[src/rtl/if_stage_pkg.sv]
// Shared widths, encodings and constants for the instruction-fetch stage
// and the pipeline controller that drives it.
package if_stage_pkg;

  localparam int STALL_LEVEL_LEN = 2;
  localparam int JUMP_INFO_LEN   = 2;
  localparam int RAM_ADDR_LEN    = 32;
  localparam int INST_LEN        = 32;

  localparam int JUMP_ID = 0;
  localparam int JUMP_EX = 1;

  localparam logic [STALL_LEVEL_LEN-1:0] STALL_NULL = 2'd0;
  localparam logic [STALL_LEVEL_LEN-1:0] STALL_IF   = 2'd1;
  localparam logic [STALL_LEVEL_LEN-1:0] STALL_ID   = 2'd2;
  localparam logic [STALL_LEVEL_LEN-1:0] STALL_ALL  = 2'd3;

  localparam logic [INST_LEN-1:0] ZERO_WORD = '0;
  localparam logic                ENABLE    = 1'b1;

endpackage

[src/rtl/if_stage.sv]
// Instruction fetch stage: issues word fetches at the fetch PC, holds the
// returned word for IF/ID and redirects on ID/EX jumps without leaking stale words.
module if_stage
  import if_stage_pkg::*;
(
  input  logic                       clk,
  input  logic                       rst,
  input  logic [STALL_LEVEL_LEN-1:0] stall_command,
  input  logic [JUMP_INFO_LEN-1:0]   jp,
  input  logic [RAM_ADDR_LEN-1:0]    jp_id_target,
  input  logic [RAM_ADDR_LEN-1:0]    jp_ex_target,
  output logic                       mem_req,
  output logic [RAM_ADDR_LEN-1:0]    mem_addr,
  input  logic                       mem_rdy,
  input  logic [INST_LEN-1:0]        mem_data,
  output logic [RAM_ADDR_LEN-1:0]    if_pc,
  output logic [INST_LEN-1:0]        if_inst,
  output logic                       if_stall_req
);

  typedef enum logic [1:0] {IDLE, FETCH, READY, FLUSH} state_t;

  localparam logic [RAM_ADDR_LEN-1:0] PC_STEP = RAM_ADDR_LEN'(4);

  state_t                  state, state_n;
  logic [RAM_ADDR_LEN-1:0] pc, pc_n;
  logic [RAM_ADDR_LEN-1:0] inflight, inflight_n;
  logic [INST_LEN-1:0]     word, word_n;
  logic                    jump;
  logic [RAM_ADDR_LEN-1:0] target;

  assign jump   = (jp[JUMP_EX] == ENABLE) || (jp[JUMP_ID] == ENABLE);
  assign target = (jp[JUMP_EX] == ENABLE) ? jp_ex_target : jp_id_target;

  always_ff @(posedge clk) begin
    if (rst) begin
      state    <= IDLE;
      pc       <= ZERO_WORD;
      inflight <= ZERO_WORD;
      word     <= ZERO_WORD;
    end else begin
      state    <= state_n;
      pc       <= pc_n;
      inflight <= inflight_n;
      word     <= word_n;
    end
  end

  always_comb begin
    state_n    = state;
    pc_n       = pc;
    inflight_n = inflight;
    word_n     = word;
    if (jump) pc_n = target;
    unique case (state)
      IDLE: begin
        word_n  = ZERO_WORD;
        state_n = FETCH;
      end
      FETCH: begin
        if (jump && !mem_rdy) begin
          // The request at the old PC is still outstanding; keep its address on the bus.
          inflight_n = pc;
          state_n    = FLUSH;
        end else if (jump) begin
          state_n = FETCH;
        end else if (mem_rdy) begin
          word_n  = mem_data;
          state_n = READY;
        end
      end
      READY: begin
        if (jump) begin
          word_n  = ZERO_WORD;
          state_n = FETCH;
        end else if (stall_command == STALL_NULL) begin
          pc_n    = pc + PC_STEP;
          state_n = FETCH;
        end
      end
      FLUSH: begin
        // A response here belongs to the superseded address; drop it and refetch.
        if (mem_rdy) state_n = FETCH;
      end
      default: state_n = IDLE;
    endcase
  end

  assign mem_req      = (state == FETCH) || (state == FLUSH);
  assign mem_addr     = (state == FLUSH) ? inflight : pc;
  assign if_pc        = (state == READY) ? pc : ZERO_WORD;
  assign if_inst      = (state == READY) ? word : ZERO_WORD;
  assign if_stall_req = (state != READY);

endmodule

[config.mk]
export PLATFORM = ihp-sg13g2
export DESIGN_NAME = if_stage
export DESIGN_NICKNAME = d
export VERILOG_FILES = /design/src/rtl/if_stage_pkg.sv /design/src/rtl/if_stage.sv
export SDC_FILE = /design/constraint.sdc
export NUM_CORES = 1
export LEC_CHECK = 0
export ABC_AREA = 1
export BUFFER_PORTS_ARGS = -buffer_cell sg13g2_buf_2
export CAP_MARGIN = 30
export CORE_ASPECT_RATIO = 1.25
export CORE_UTILIZATION = 35
export DETAILED_ROUTE_END_ITERATION = 10
export PLACE_DENSITY = 0.67
export SYNTH_ARGS = -nofsm -noshare
export SYNTH_HDL_FRONTEND = slang
export SYNTH_SLANG_ARGS = --single-unit
[constraint.sdc]
create_clock -name clk -period 1.9 [get_ports clk]
set_clock_uncertainty 0.15 [all_clocks]
set_input_delay 0.285 -clock clk [delete_from_list [all_inputs] [get_ports clk]]
set_output_delay 0.285 -clock clk [all_outputs]
set_load 0.1 [all_outputs]
==> summary.txt, run 1 <==
Outcome
  – Outcome: finished with violations
  – Failing checks: fanout limit, setup timing

Drt
  – Drt first pass iters: 5
  – DR vias: roughly 6.1k
  – Drt wl/cell: roughly 24 um
  – Metal2 WL: around 15,000 um
  – Post-DRT Antenna Nets: 0
  – DR top layer: Metal5
  – Final WL: roughly 28,000 um
  – Vias per cell: around 5.3
  – Metal3 routed WL: about 12,000 um
  – DRC: 0
  – Metal4 routed WL: between 900 and 1000 um
  – DRT iter0 DRCs: roughly 290

Placed design
  – PortBufs: 200
  – GP Congestion: around 0.57
  – Placed Area: 0.01396 mm2
  – Hpwl dp: around 23,000 um
  – Cell total after placement: ~1.1k

Yosys
  – Cell variety after synth: 25
  – Register bit count reported by yosys: between 90 and 100
  – Synth area leaders: dfrbpq_1, a21oi_1, o21ai_1
  – Avg Inst Size Synth: about 14 um2
  – Cell accounting for the most synthesized area: dfrbpq_1
  – Synth Flop Type: dfrbpq_1
  – Ys Warns: 1
  – Post-synth top area share: 0.4700
  – Sequential area share after synthesis: 0.4700
  – Post-Syn Area: around 0.010 mm2
  – Cell count after synthesis: 750

CTS
  – CTS H-tree depth: 4
  – Clock sinks: 98
  – TritonCTS Buffers: 17
  – CTS Hold Bufs: 0
  – Insertion delay to the later sink of the worst-skew pair: 0.30 ns
  – CTS tree: done
  – CTS root buf: buf_8
  – Worst-path clk slew: about 0.030 ns
  – Clock buffer depth: 2

GRT
  – GRT Overall Usage: 0.08742
  – First-pass GRT wire length: 42,140 um
  – Antenna violations before repair: 0
  – Vias in the first global route: ~6.2k
  – Remaining Overflow, GRT: 0
  – Largest net degree at the start of global routing: 17

Finish
  – Fraction of layout cells with a size suffix above 1: 0.2410
  – Fill count: between 1.5k and 2k
  – Nets@finish: between 1k and 1.5k
  – Finished Cell Area: ~0.015 mm2
  – Final core area utilization: 0.5230
  – Layout area overhead: 47.23%
  – N_diodes: 0
  – Non-filler instance count after layout: 1,137

Timing
  – Worst Tran Pin Value: 0.2882 ns
  – Final setup vio count: 5
  – Max-fanout violation count: 1
  – Max Slew Vio Count: 0
  – Tmin final: a little under 2 ns
  – Final worst slack: -0.05016 ns
  – RSZ-0062 raised after global routing: true
  – Final period util: 1.026
  – Max_slew headroom: 0.8851
  – Final Hold Vio Count: 0
  – Max Clk Rate: slightly above 500 MHz
  – Min Hold Slack: 0.02678 ns

Worst setup path
  – Kind of critical path: reg2reg
  – CP endpoint kind: flip-flop
  – Critical Path RT: ~1.9 ns
  – Startpoint types: flip-flop
  – Crit path max fanout: 4
  – CP Data Arrival Time: between 1.5 and 2 ns

Flow run
  – Max-cap violations: 0

Floorplanning
  – Num rows: 50
  – Die X: 187.8 um
  – Die Footprint: ~0.042 mm2
  – Top Ports: about 200
  – Core area: 0.02876 mm2
  – Initial Util: 0.3552
  – Tapcells: 0
  – Die H: around 230 um

Min path
  – Hold Path Class: in2reg

Pwr
  – Worst vdd ir: roughly 14 mV
  – Static leakage: 953.7 nW
  – Total Power: approximately 5.9 mW
  – Power Dens Cells: about 390 mW/mm2
[synthesized netlist by cell type (3+ instances only)]
cell type    n
buf_1       52
inv_1       85
nand3_1     37
nor2_1      81
dfrbpq_1    98
a21o_1       5
nor2_2       6
nor2b_1     42
a21oi_1    106
nor3_2       4
a221oi_1    12
nor3_1      41
nand2_1     71
nand2_2      3
inv_2        3
o21ai_1     74
a22oi_1     19
[layout make-up]
cell class | instances | area (um2) | share of cell area
sequential | 98 | 4803 | 0.3193
multi-input combinational | 509 | 4598 | 0.3057
timing repair buffer | 313 | 3616 | 0.2404
clock buffer | 17 | 749.3 | 0.04982
tie | 98 | 711.2 | 0.04729
inverter | 88 | 486.3 | 0.03233
clock inverter | 14 | 76.20 | 0.005067
[registers in the layout, summed over array words and instances, names as in the netlist]
signal and count:
pc 32, word 32, state 2, inflight 32
[timing repair]
action                     CTS  global route
pin swaps                    0             6
setup endpoints to repair   10            56
setup buffers                3             7
resized for setup           11            25
[kinds of logic after synthesis]
logic type,Yosys count,share of synthesized area
buffers and inverters,142,0.08668
other,1,0.0007105
AOI/OAI and AO/OA,217,0.2047
and+or+nand+nor,292,0.2378
DFF,98,0.4700
[stage by stage]
step,setup WS (ns),setup TNS (ns)
2_1_floorplan,-0.01883,-0.9270
4_1_cts,0.002370,0
5_1_grt,-0.1713,-1.193
3_5_place_dp,-0.004036,-0.004036
3_3_place_gp,0.03211,0
6_report,-0.05016,-0.1429
[final timing paths]
kind,cells after the start,endpoint,slack (ns),start
worst min register to register,2,inflight[13],0.14,inflight[13]
worst min-delay path,3,word[1],0.03,mem_data[1]
worst max-delay path,15,pc[31],-0.05,pc[9]
worst max register to register,15,pc[31],-0.05,pc[9]
[metal layers]
metal / global-route usage / up-vias
Metal1: - / 3250
Metal2: 0.2234 / 2691
Metal3: 0.1341 / 138
Metal4: 0.002632 / 2
Metal5: 0 / -
[power by group]
group / total, mW / internal (mW) / switching [mW]
Combinational: 0.938 / 0.303 / 0.635
Clock: 1.93 / 1.28 / 0.646
Sequential: 3.05 / 2.99 / 0.0574
Total: 5.92 / 4.58 / 1.34
[cells in the final DEF (no fill, tap or decap), drive strengths merged, types with 5 or more instances in the layout]
cell type,instances
a21o,5
a22oi,19
nor3,45
inv,102
nand3,37
buf,330
a21oi,107
nand2,74
tiehi,98
dfrbpq,98
nor2b,42
nor2,87
a221oi,12
o21ai,74
[critical path, stage by stage (launching register included)]
cell	delay [ns]
dfrbpq_1	0.20
nand2_2	0.08
nor3_2	0.10
nand3_1	0.19
nor3_2	0.14
nand4_1	0.17
nor3_2	0.11
nand4_1	0.11
buf_4	0.12
nor3_2	0.13
nand2_2	0.07
nand2_1	0.04
nand3_1	0.07
nand2_1	0.05
nand2_2	0.05
a21oi_2	0.06
Power figures use the tool's default switching activity.
==> run 2, diff against run 1 <==
- SKIP_LAST_GASP: not set -> 1
==> summary.txt, run 2 (synthesized netlist as in run 1, its figures left out) <==
Outcome
  – Outcome: finished with violations
  – Failing checks: fanout limit, setup timing

Worst setup path
  – Kind of critical path: reg2reg
  – Startpoint types: flip-flop
  – Critical Path RT: 1.93 ns (about the same)
  – Critical-path cell list: nand2_2, nor3_2, nand3_1, nor3_2, nand4_1, nor3_2, nand4_1, buf_4, nor3_2, nand2_2, nand2_1, nand3_1, nand2_1, nand2_2, a21oi_2
  – CP Capture Point: pc[31]
  – Worst R2R Setup Slack: -0.05 ns (about the same)
  – Most frequent cell on the critical path: nor3_2
  – Largest delay share family, worst path: simple AND/OR/NAND/NOR gates
  – Origin of the worst setup path: pc[9]
  – Crit path max fanout: 4 (unchanged)
  – RR Startpoint: pc[9]
  – CP Data Arrival Time: 1.98 ns (about the same)
  – CP endpoint kind: flip-flop
  – Reg2reg path depth: 15 (unchanged)
  – Slowest cell on the critical path: dfrbpq_1
  – WP depth: 15 (unchanged)
  – CP max stage delay: 0.20 ns (about the same)
  – Buf/Inv on CP: 1 (unchanged)
  – Worst R2R End: pc[31]

Drt
  – DRT iter0 DRCs: 257 (-9.8%)
  – Vias per cell: 5.326 (-0.41%)
  – Metal3 routed WL: 11,890 um (-0.18%)
  – Metal2 WL: 14,970 um (+1.1%)
  – Post-DRT Antenna Nets: 0 (unchanged)
  – DRC: 0 (unchanged)
  – Drt first pass iters: 5 (unchanged)
  – Metal4 routed WL: 894 um (-8.7%)
  – DR vias: 6,056 (-0.41%)
  – Drt wl/cell: 24.41 um (+0.12%)
  – Final WL: 27,760 um (+0.12%)

CTS
  – CTS H-tree depth: 4 (unchanged)
  – Clock buffer depth: 2 (unchanged)
  – Insertion delay to the later sink of the worst-skew pair: 0.30 ns (about the same)
  – Clock sinks: 98 (unchanged)
  – Worst-path clk slew: 0.03 ns (about the same)
  – TritonCTS Buffers: 17 (unchanged)
  – CTS tree: done
  – CTS root buf: buf_8

Placed design
  – Hpwl dp: 22,770 um (unchanged)
  – Setup slack at placement: -0.004036 ns (unchanged)
  – Placed Area: 0.01396 mm2 (unchanged)
  – GP Congestion: 0.5733 (unchanged)
  – PortBufs: 200 (unchanged)

Finish
  – Nets@finish: 1,228 (unchanged)
  – Fill count: 1,701 (-0.12%)
  – Largest regs: inflight x32, pc x32, word x32
  – Most frequent cells in the layout: buf_2, a21oi_1, inv_1, tiehi, dfrbpq_1
  – Most common cell after layout, fill and taps aside: buf_2
  – Fraction of layout cells with a size suffix above 1: 0.2410 (unchanged)
  – N_diodes: 0 (unchanged)
  – Layout area overhead: 47.51%
  – Finished Cell Area: 0.01507 mm2 (+0.19%)

Pwr
  – Total internal power: 4.579 mW (about the same)
  – Clk network pwr share: 0.326 (about the same)
  – Static leakage: 952.9 nW (about the same)
  – Total Power: 5.921 mW (about the same)
  – Sequential Power Share: 0.515 (about the same)
  – Combinational share of power: 0.159 (about the same)
  – Net load switching power: 1.341 mW (+0.20%)
  – Sw frac: 0.2265 (+0.0002295)
  – Worst vdd ir: 13.81 mV (about the same)
  – Power Dens Cells: 393.0 mW/mm2 (about the same)

Floorplanning
  – Die H: 226.0 um (unchanged)
  – Die X: 187.8 um (unchanged)
  – Top Ports: 201 (unchanged)
  – Num rows: 50 (unchanged)
  – Tapcells: 0 (unchanged)
  – Initial Util: 0.3552 (unchanged)
  – Core area: 0.02876 mm2 (unchanged)
  – Die Footprint: 0.04244 mm2 (unchanged)

GRT
  – Largest net degree at the start of global routing: 17 (unchanged)
  – Antenna violations before repair: 0 (unchanged)
  – GRT Overall Usage: 0.08738 (about the same)
  – First-pass GRT wire length: 42,110 um (about the same)
  – Vias in the first global route: 6,220 (-0.032%)
  – Remaining Overflow, GRT: 0 (unchanged)

Min path
  – Hold Path Class: in2reg
  – Hold path depth: 2 (-1)

Timing
  – RSZ-0062 raised after global routing: true
  – Max Slew Vio Count: 0 (unchanged)
  – Tmin final: 1.948 ns (-0.001837 ns)
  – Final setup vio count: 5 (unchanged)
  – Max_slew headroom: 0.8804 (-0.004666)
  – Final period util: 1.025 (about the same)
  – Final worst slack: -0.04832 ns (+0.001837 ns)
  – Max-fanout violation count: 1 (unchanged)
  – Final Hold Vio Count: 0 (unchanged)
  – Worst Tran Pin Value: 0.2999 ns (+0.01170 ns)
  – Max Clk Rate: 513.3 MHz (about the same)

Flow run
  – Max-cap violations: 0 (unchanged)
run 2: changes by cell type in the layout (fill, tap and decap cells not counted):
cell	delta
nand2_1	+1
nor2b_2	+4
nor2_2	-2
buf_2	-1
buf_8	+3
buf_1	+1
nor2_1	+2
nor2b_1	-4
nand2_2	-1
buf_4	-3
run 2: routing by layer:
| metal | global-route usage | part of all wire |
|---|---|---|
| Metal5 | 0 | 0 |
| Metal4 | 0.002632 | 0.032 |
| Metal2 | 0.2234 | 0.54 |
| Metal3 | 0.1340 | 0.43 |
run 2: worst register-to-register path: stages (launching register included):
cell      delay, ns
dfrbpq_1       0.20
nand2_2        0.08
nor3_2         0.10
nand3_1        0.19
nor3_2         0.14
nand4_1        0.17
nor3_2         0.11
nand4_1        0.11
buf_4          0.12
nor3_2         0.13
nand2_2        0.07
nand2_1        0.04
nand3_1        0.07
nand2_1        0.05
nand2_2        0.05
a21oi_2        0.06
run 2: area by class of cell:
type,count,area (um2),area share
sequential,98,4803,0.3187
inverter,88,486.3,0.03227
clock buffer,17,749.3,0.04973
timing repair buffer,313,3642,0.2417
tie,98,711.2,0.04720
multi-input combinational,509,4601,0.3054
clock inverter,14,76.20,0.005057
run 2: what timing repair did:
action                     in CTS  in global routing
setup buffers                   3                  7
pin swaps                       0                  5
gates resized for setup        10                 29
setup endpoints to repair      10                 56
hold buffers                    0                  0
run 2: metrics by stage:
step	std cells	util	setup TNS, ns	hold WS, ns
5_1_grt	1137	0.5240	-1.213	0.002889
6_report	1137	0.5240	-0.1474	0.02473
2_1_floorplan	847	-	-0.9270	0.1207
3_5_place_dp	1096	0.4853	-0.004036	0.1345
3_3_place_gp	1096	0.4853	0	0.1312
4_1_cts	1130	0.5167	-0.002242	0.0008092
run 2: worst min path at each step:
stage,startpoint,endpoint,slack (ns)
2_1_floorplan,inflight[0],inflight[0],0.12
3_3_place_gp,inflight[12],inflight[12],0.13
3_5_place_dp,inflight[19],inflight[19],0.13
4_1_cts,mem_data[1],word[1],0.0008
5_1_grt,mem_data[10],word[10],0.003
6_report,rst,word[4],0.02
run 2: power by group through the flow:
stage	clock, mW	combinational, mW	sequential, mW
after floorplan	0	0.611	3.06
after global placement	0	0.915	3.07
after detailed placement	0	0.925	3.07
after CTS	1.97	0.931	3.05
after global routing	2.05	1.02	3.06
final	1.93	0.942	3.05
==> run 3, diff against run 2 <==
- HOLD_SLACK_MARGIN: not set -> 0.08
- TNS_END_PERCENT: not set -> 1
==> summary.txt, run 3 (synthesized netlist as in run 1, its figures left out) <==
Drt
  – DRC: 0 (unchanged)
  – DRT iter0 DRCs: 269 (+4.7%)
  – Final WL: 28,230 um (+1.7%)
  – Vias per cell: 5.167 (-3.0%)
  – DR vias: 6,149 (+1.5%)
  – Drt first pass iters: 5 (unchanged)
  – Drt wl/cell: 23.72 um (-2.8%)
  – Post-DRT Antenna Nets: 0 (unchanged)

CTS
  – Insertion delay to the later sink of the worst-skew pair: 0.31 ns (about the same)
  – CTS tree: done
  – TritonCTS Buffers: 17 (unchanged)
  – CTS root buf: buf_8
  – Clock buffer depth: 2 (unchanged)
  – CTS-repair resized insts: 0 (-10)
  – Worst-path clk slew: 0.03 ns (about the same)
  – CTS H-tree depth: 4 (unchanged)
  – Clock sinks: 98 (unchanged)

Floorplanning
  – Die Footprint: 0.04244 mm2 (unchanged)
  – Die X: 187.8 um (unchanged)
  – Top Ports: 201 (unchanged)
  – Tapcells: 0 (unchanged)
  – Num rows: 50 (unchanged)
  – Initial Util: 0.3552 (unchanged)
  – Die H: 226.0 um (unchanged)
  – Core area: 0.02876 mm2 (unchanged)

Outcome
  – Outcome: finished with violations
  – Failing checks: fanout limit, setup timing

GRT
  – GRT Overall Usage: 0.08964 (+0.002268)
  – First-pass GRT wire length: 43,410 um (+3.1%)
  – Antenna violations before repair: 0 (unchanged)
  – Vias in the first global route: 6,417 (+3.2%)
  – Largest net degree at the start of global routing: 17 (unchanged)
  – Remaining Overflow, GRT: 0 (unchanged)

Timing
  – Min Hold Slack: 0.08986 ns (+0.06513 ns)
  – Final setup vio count: 17 (+12)
  – Setup TNS: -0.2945 ns (-0.1471 ns)
  – Final Hold Vio Count: 0 (unchanged)
  – Max Slew Vio Count: 0 (unchanged)
  – Max Clk Rate: 514.4 MHz (+0.21%)
  – Final period util: 1.023 (-0.002190)
  – Tmin final: 1.944 ns (-0.004161 ns)
  – Final worst slack: -0.04416 ns (+0.004161 ns)
  – Max-fanout violation count: 1 (unchanged)
  – Worst Tran Pin Value: 0.3165 ns (+0.01662 ns)
  – Max_slew headroom: 0.8738 (-0.006630)
  – RSZ-0062 raised after global routing: true

Flow run
  – Max-cap violations: 0 (unchanged)

Pwr
  – Total Power: 6.007 mW (+1.4%)
  – Power Dens Cells: 379.8 mW/mm2 (-3.3%)
  – Static leakage: 928.0 nW (-2.6%)
  – Worst vdd ir: 40.53 mV (+190%)

Placed design
  – Hpwl dp: 22,640 um (-0.59%)
  – GP Congestion: 0.5681 (-0.91%)
  – Cell total after placement: 1,101 (+0.46%)
  – PortBufs: 200 (unchanged)
  – Placed Area: 0.01405 mm2 (+0.69%)
  – Setup slack at placement: -0.02754 ns (-0.02351 ns)

Min path
  – Worst min-delay path startpoint: jp_id_target[4]
  – Hold Path Class: in2reg

Worst setup path
  – CP Data Arrival Time: 1.51 ns (-0.47 ns)
  – Startpoint types: flip-flop
  – Origin of the worst setup path: state[1]
  – Critical Path RT: 1.46 ns (-0.47 ns)
  – CP endpoint kind: output port
  – Kind of critical path: reg2out
  – RR Startpoint: pc[3]
  – Crit path max fanout: 8 (+4)

Finish
  – Non-filler instance count after layout: 1,190 (+4.7%)
  – Most frequent cells in the layout: buf_2, a21oi_1, inv_1, buf_1, tiehi
  – Final core area utilization: 0.5500 (+0.02599)
  – Layout area overhead: 54.83%
  – Largest regs: inflight x32, pc x32, word x32
  – Fraction of layout cells with a size suffix above 1: 0.2134 (-0.02754)
  – Most common cell after layout, fill and taps aside: buf_2
  – Finished Cell Area: 0.01582 mm2 (+5.0%)
  – N_diodes: 0 (unchanged)
  – Nets@finish: 1,281 (+4.3%)
==> run 3: changes by cell type in the layout (fill, tap and decap cells not counted), sizes merged <==
cell / delta
buf: -4
dlygate4sd3: +57
==> run 3: worst paths after layout <==
kind	endpoint	slack, ns	cells past startpoint
max	if_pc[16]	-0.04	8
min reg2reg	inflight[13]	0.14	2
min	pc[4]	0.09	3
max reg2reg	pc[31]	-0.02	15
==> run 3: worst max-delay path, stage by stage, from the launching register on <==
cell and delay, ns:
dfrbpq_1 0.19, inv_1 0.04, nor2_1 0.09, inv_2 0.06
buf_1 0.12, buf_1 0.17, buf_1 0.19, nor2_1 0.20
buf_16 0.14
==> run 3: power by group <==
group / internal (mW) / switching (mW)
combinational: 0.383 / 0.643
clock: 1.28 / 0.648
sequential: 2.99 / 0.0575
total: 4.66 / 1.35
==> run 3: layout make-up <==
cell class                      instances  area (um2)
Clock inverter                         14       76.20
Timing Repair Buffer                  366        4438
Inverter                               88       484.4
Clock buffer                           17       749.3
Fill cell                            1629       12940
Tie cell                               98       711.2
Multi-Input combinational cell        509        4554
Sequential cell                        98        4803
==> run 3: layer usage <==
| metal | GRT usage | vias to the layer above | routed length, um |
|---|---|---|---|
| Metal1 | - | 3351 | - |
| Metal2 | 0.2324 | 2699 | 15460 |
| Metal3 | 0.1352 | 99 | 11950 |
| Metal4 | 0.002527 | 0 | 819 |
| Metal5 | 0 | - | 0 |
==> run 3: repair_timing <==
| item | 4_1_cts | 5_1_grt |
|---|---|---|
| setup endpoints to repair | 23 | 68 |
| endpoints found under the hold margin | 46 | 2 |
| hold buffers | 55 | 2 |
| setup buffers | 1 | 0 |
| pin swaps | 1 | 0 |
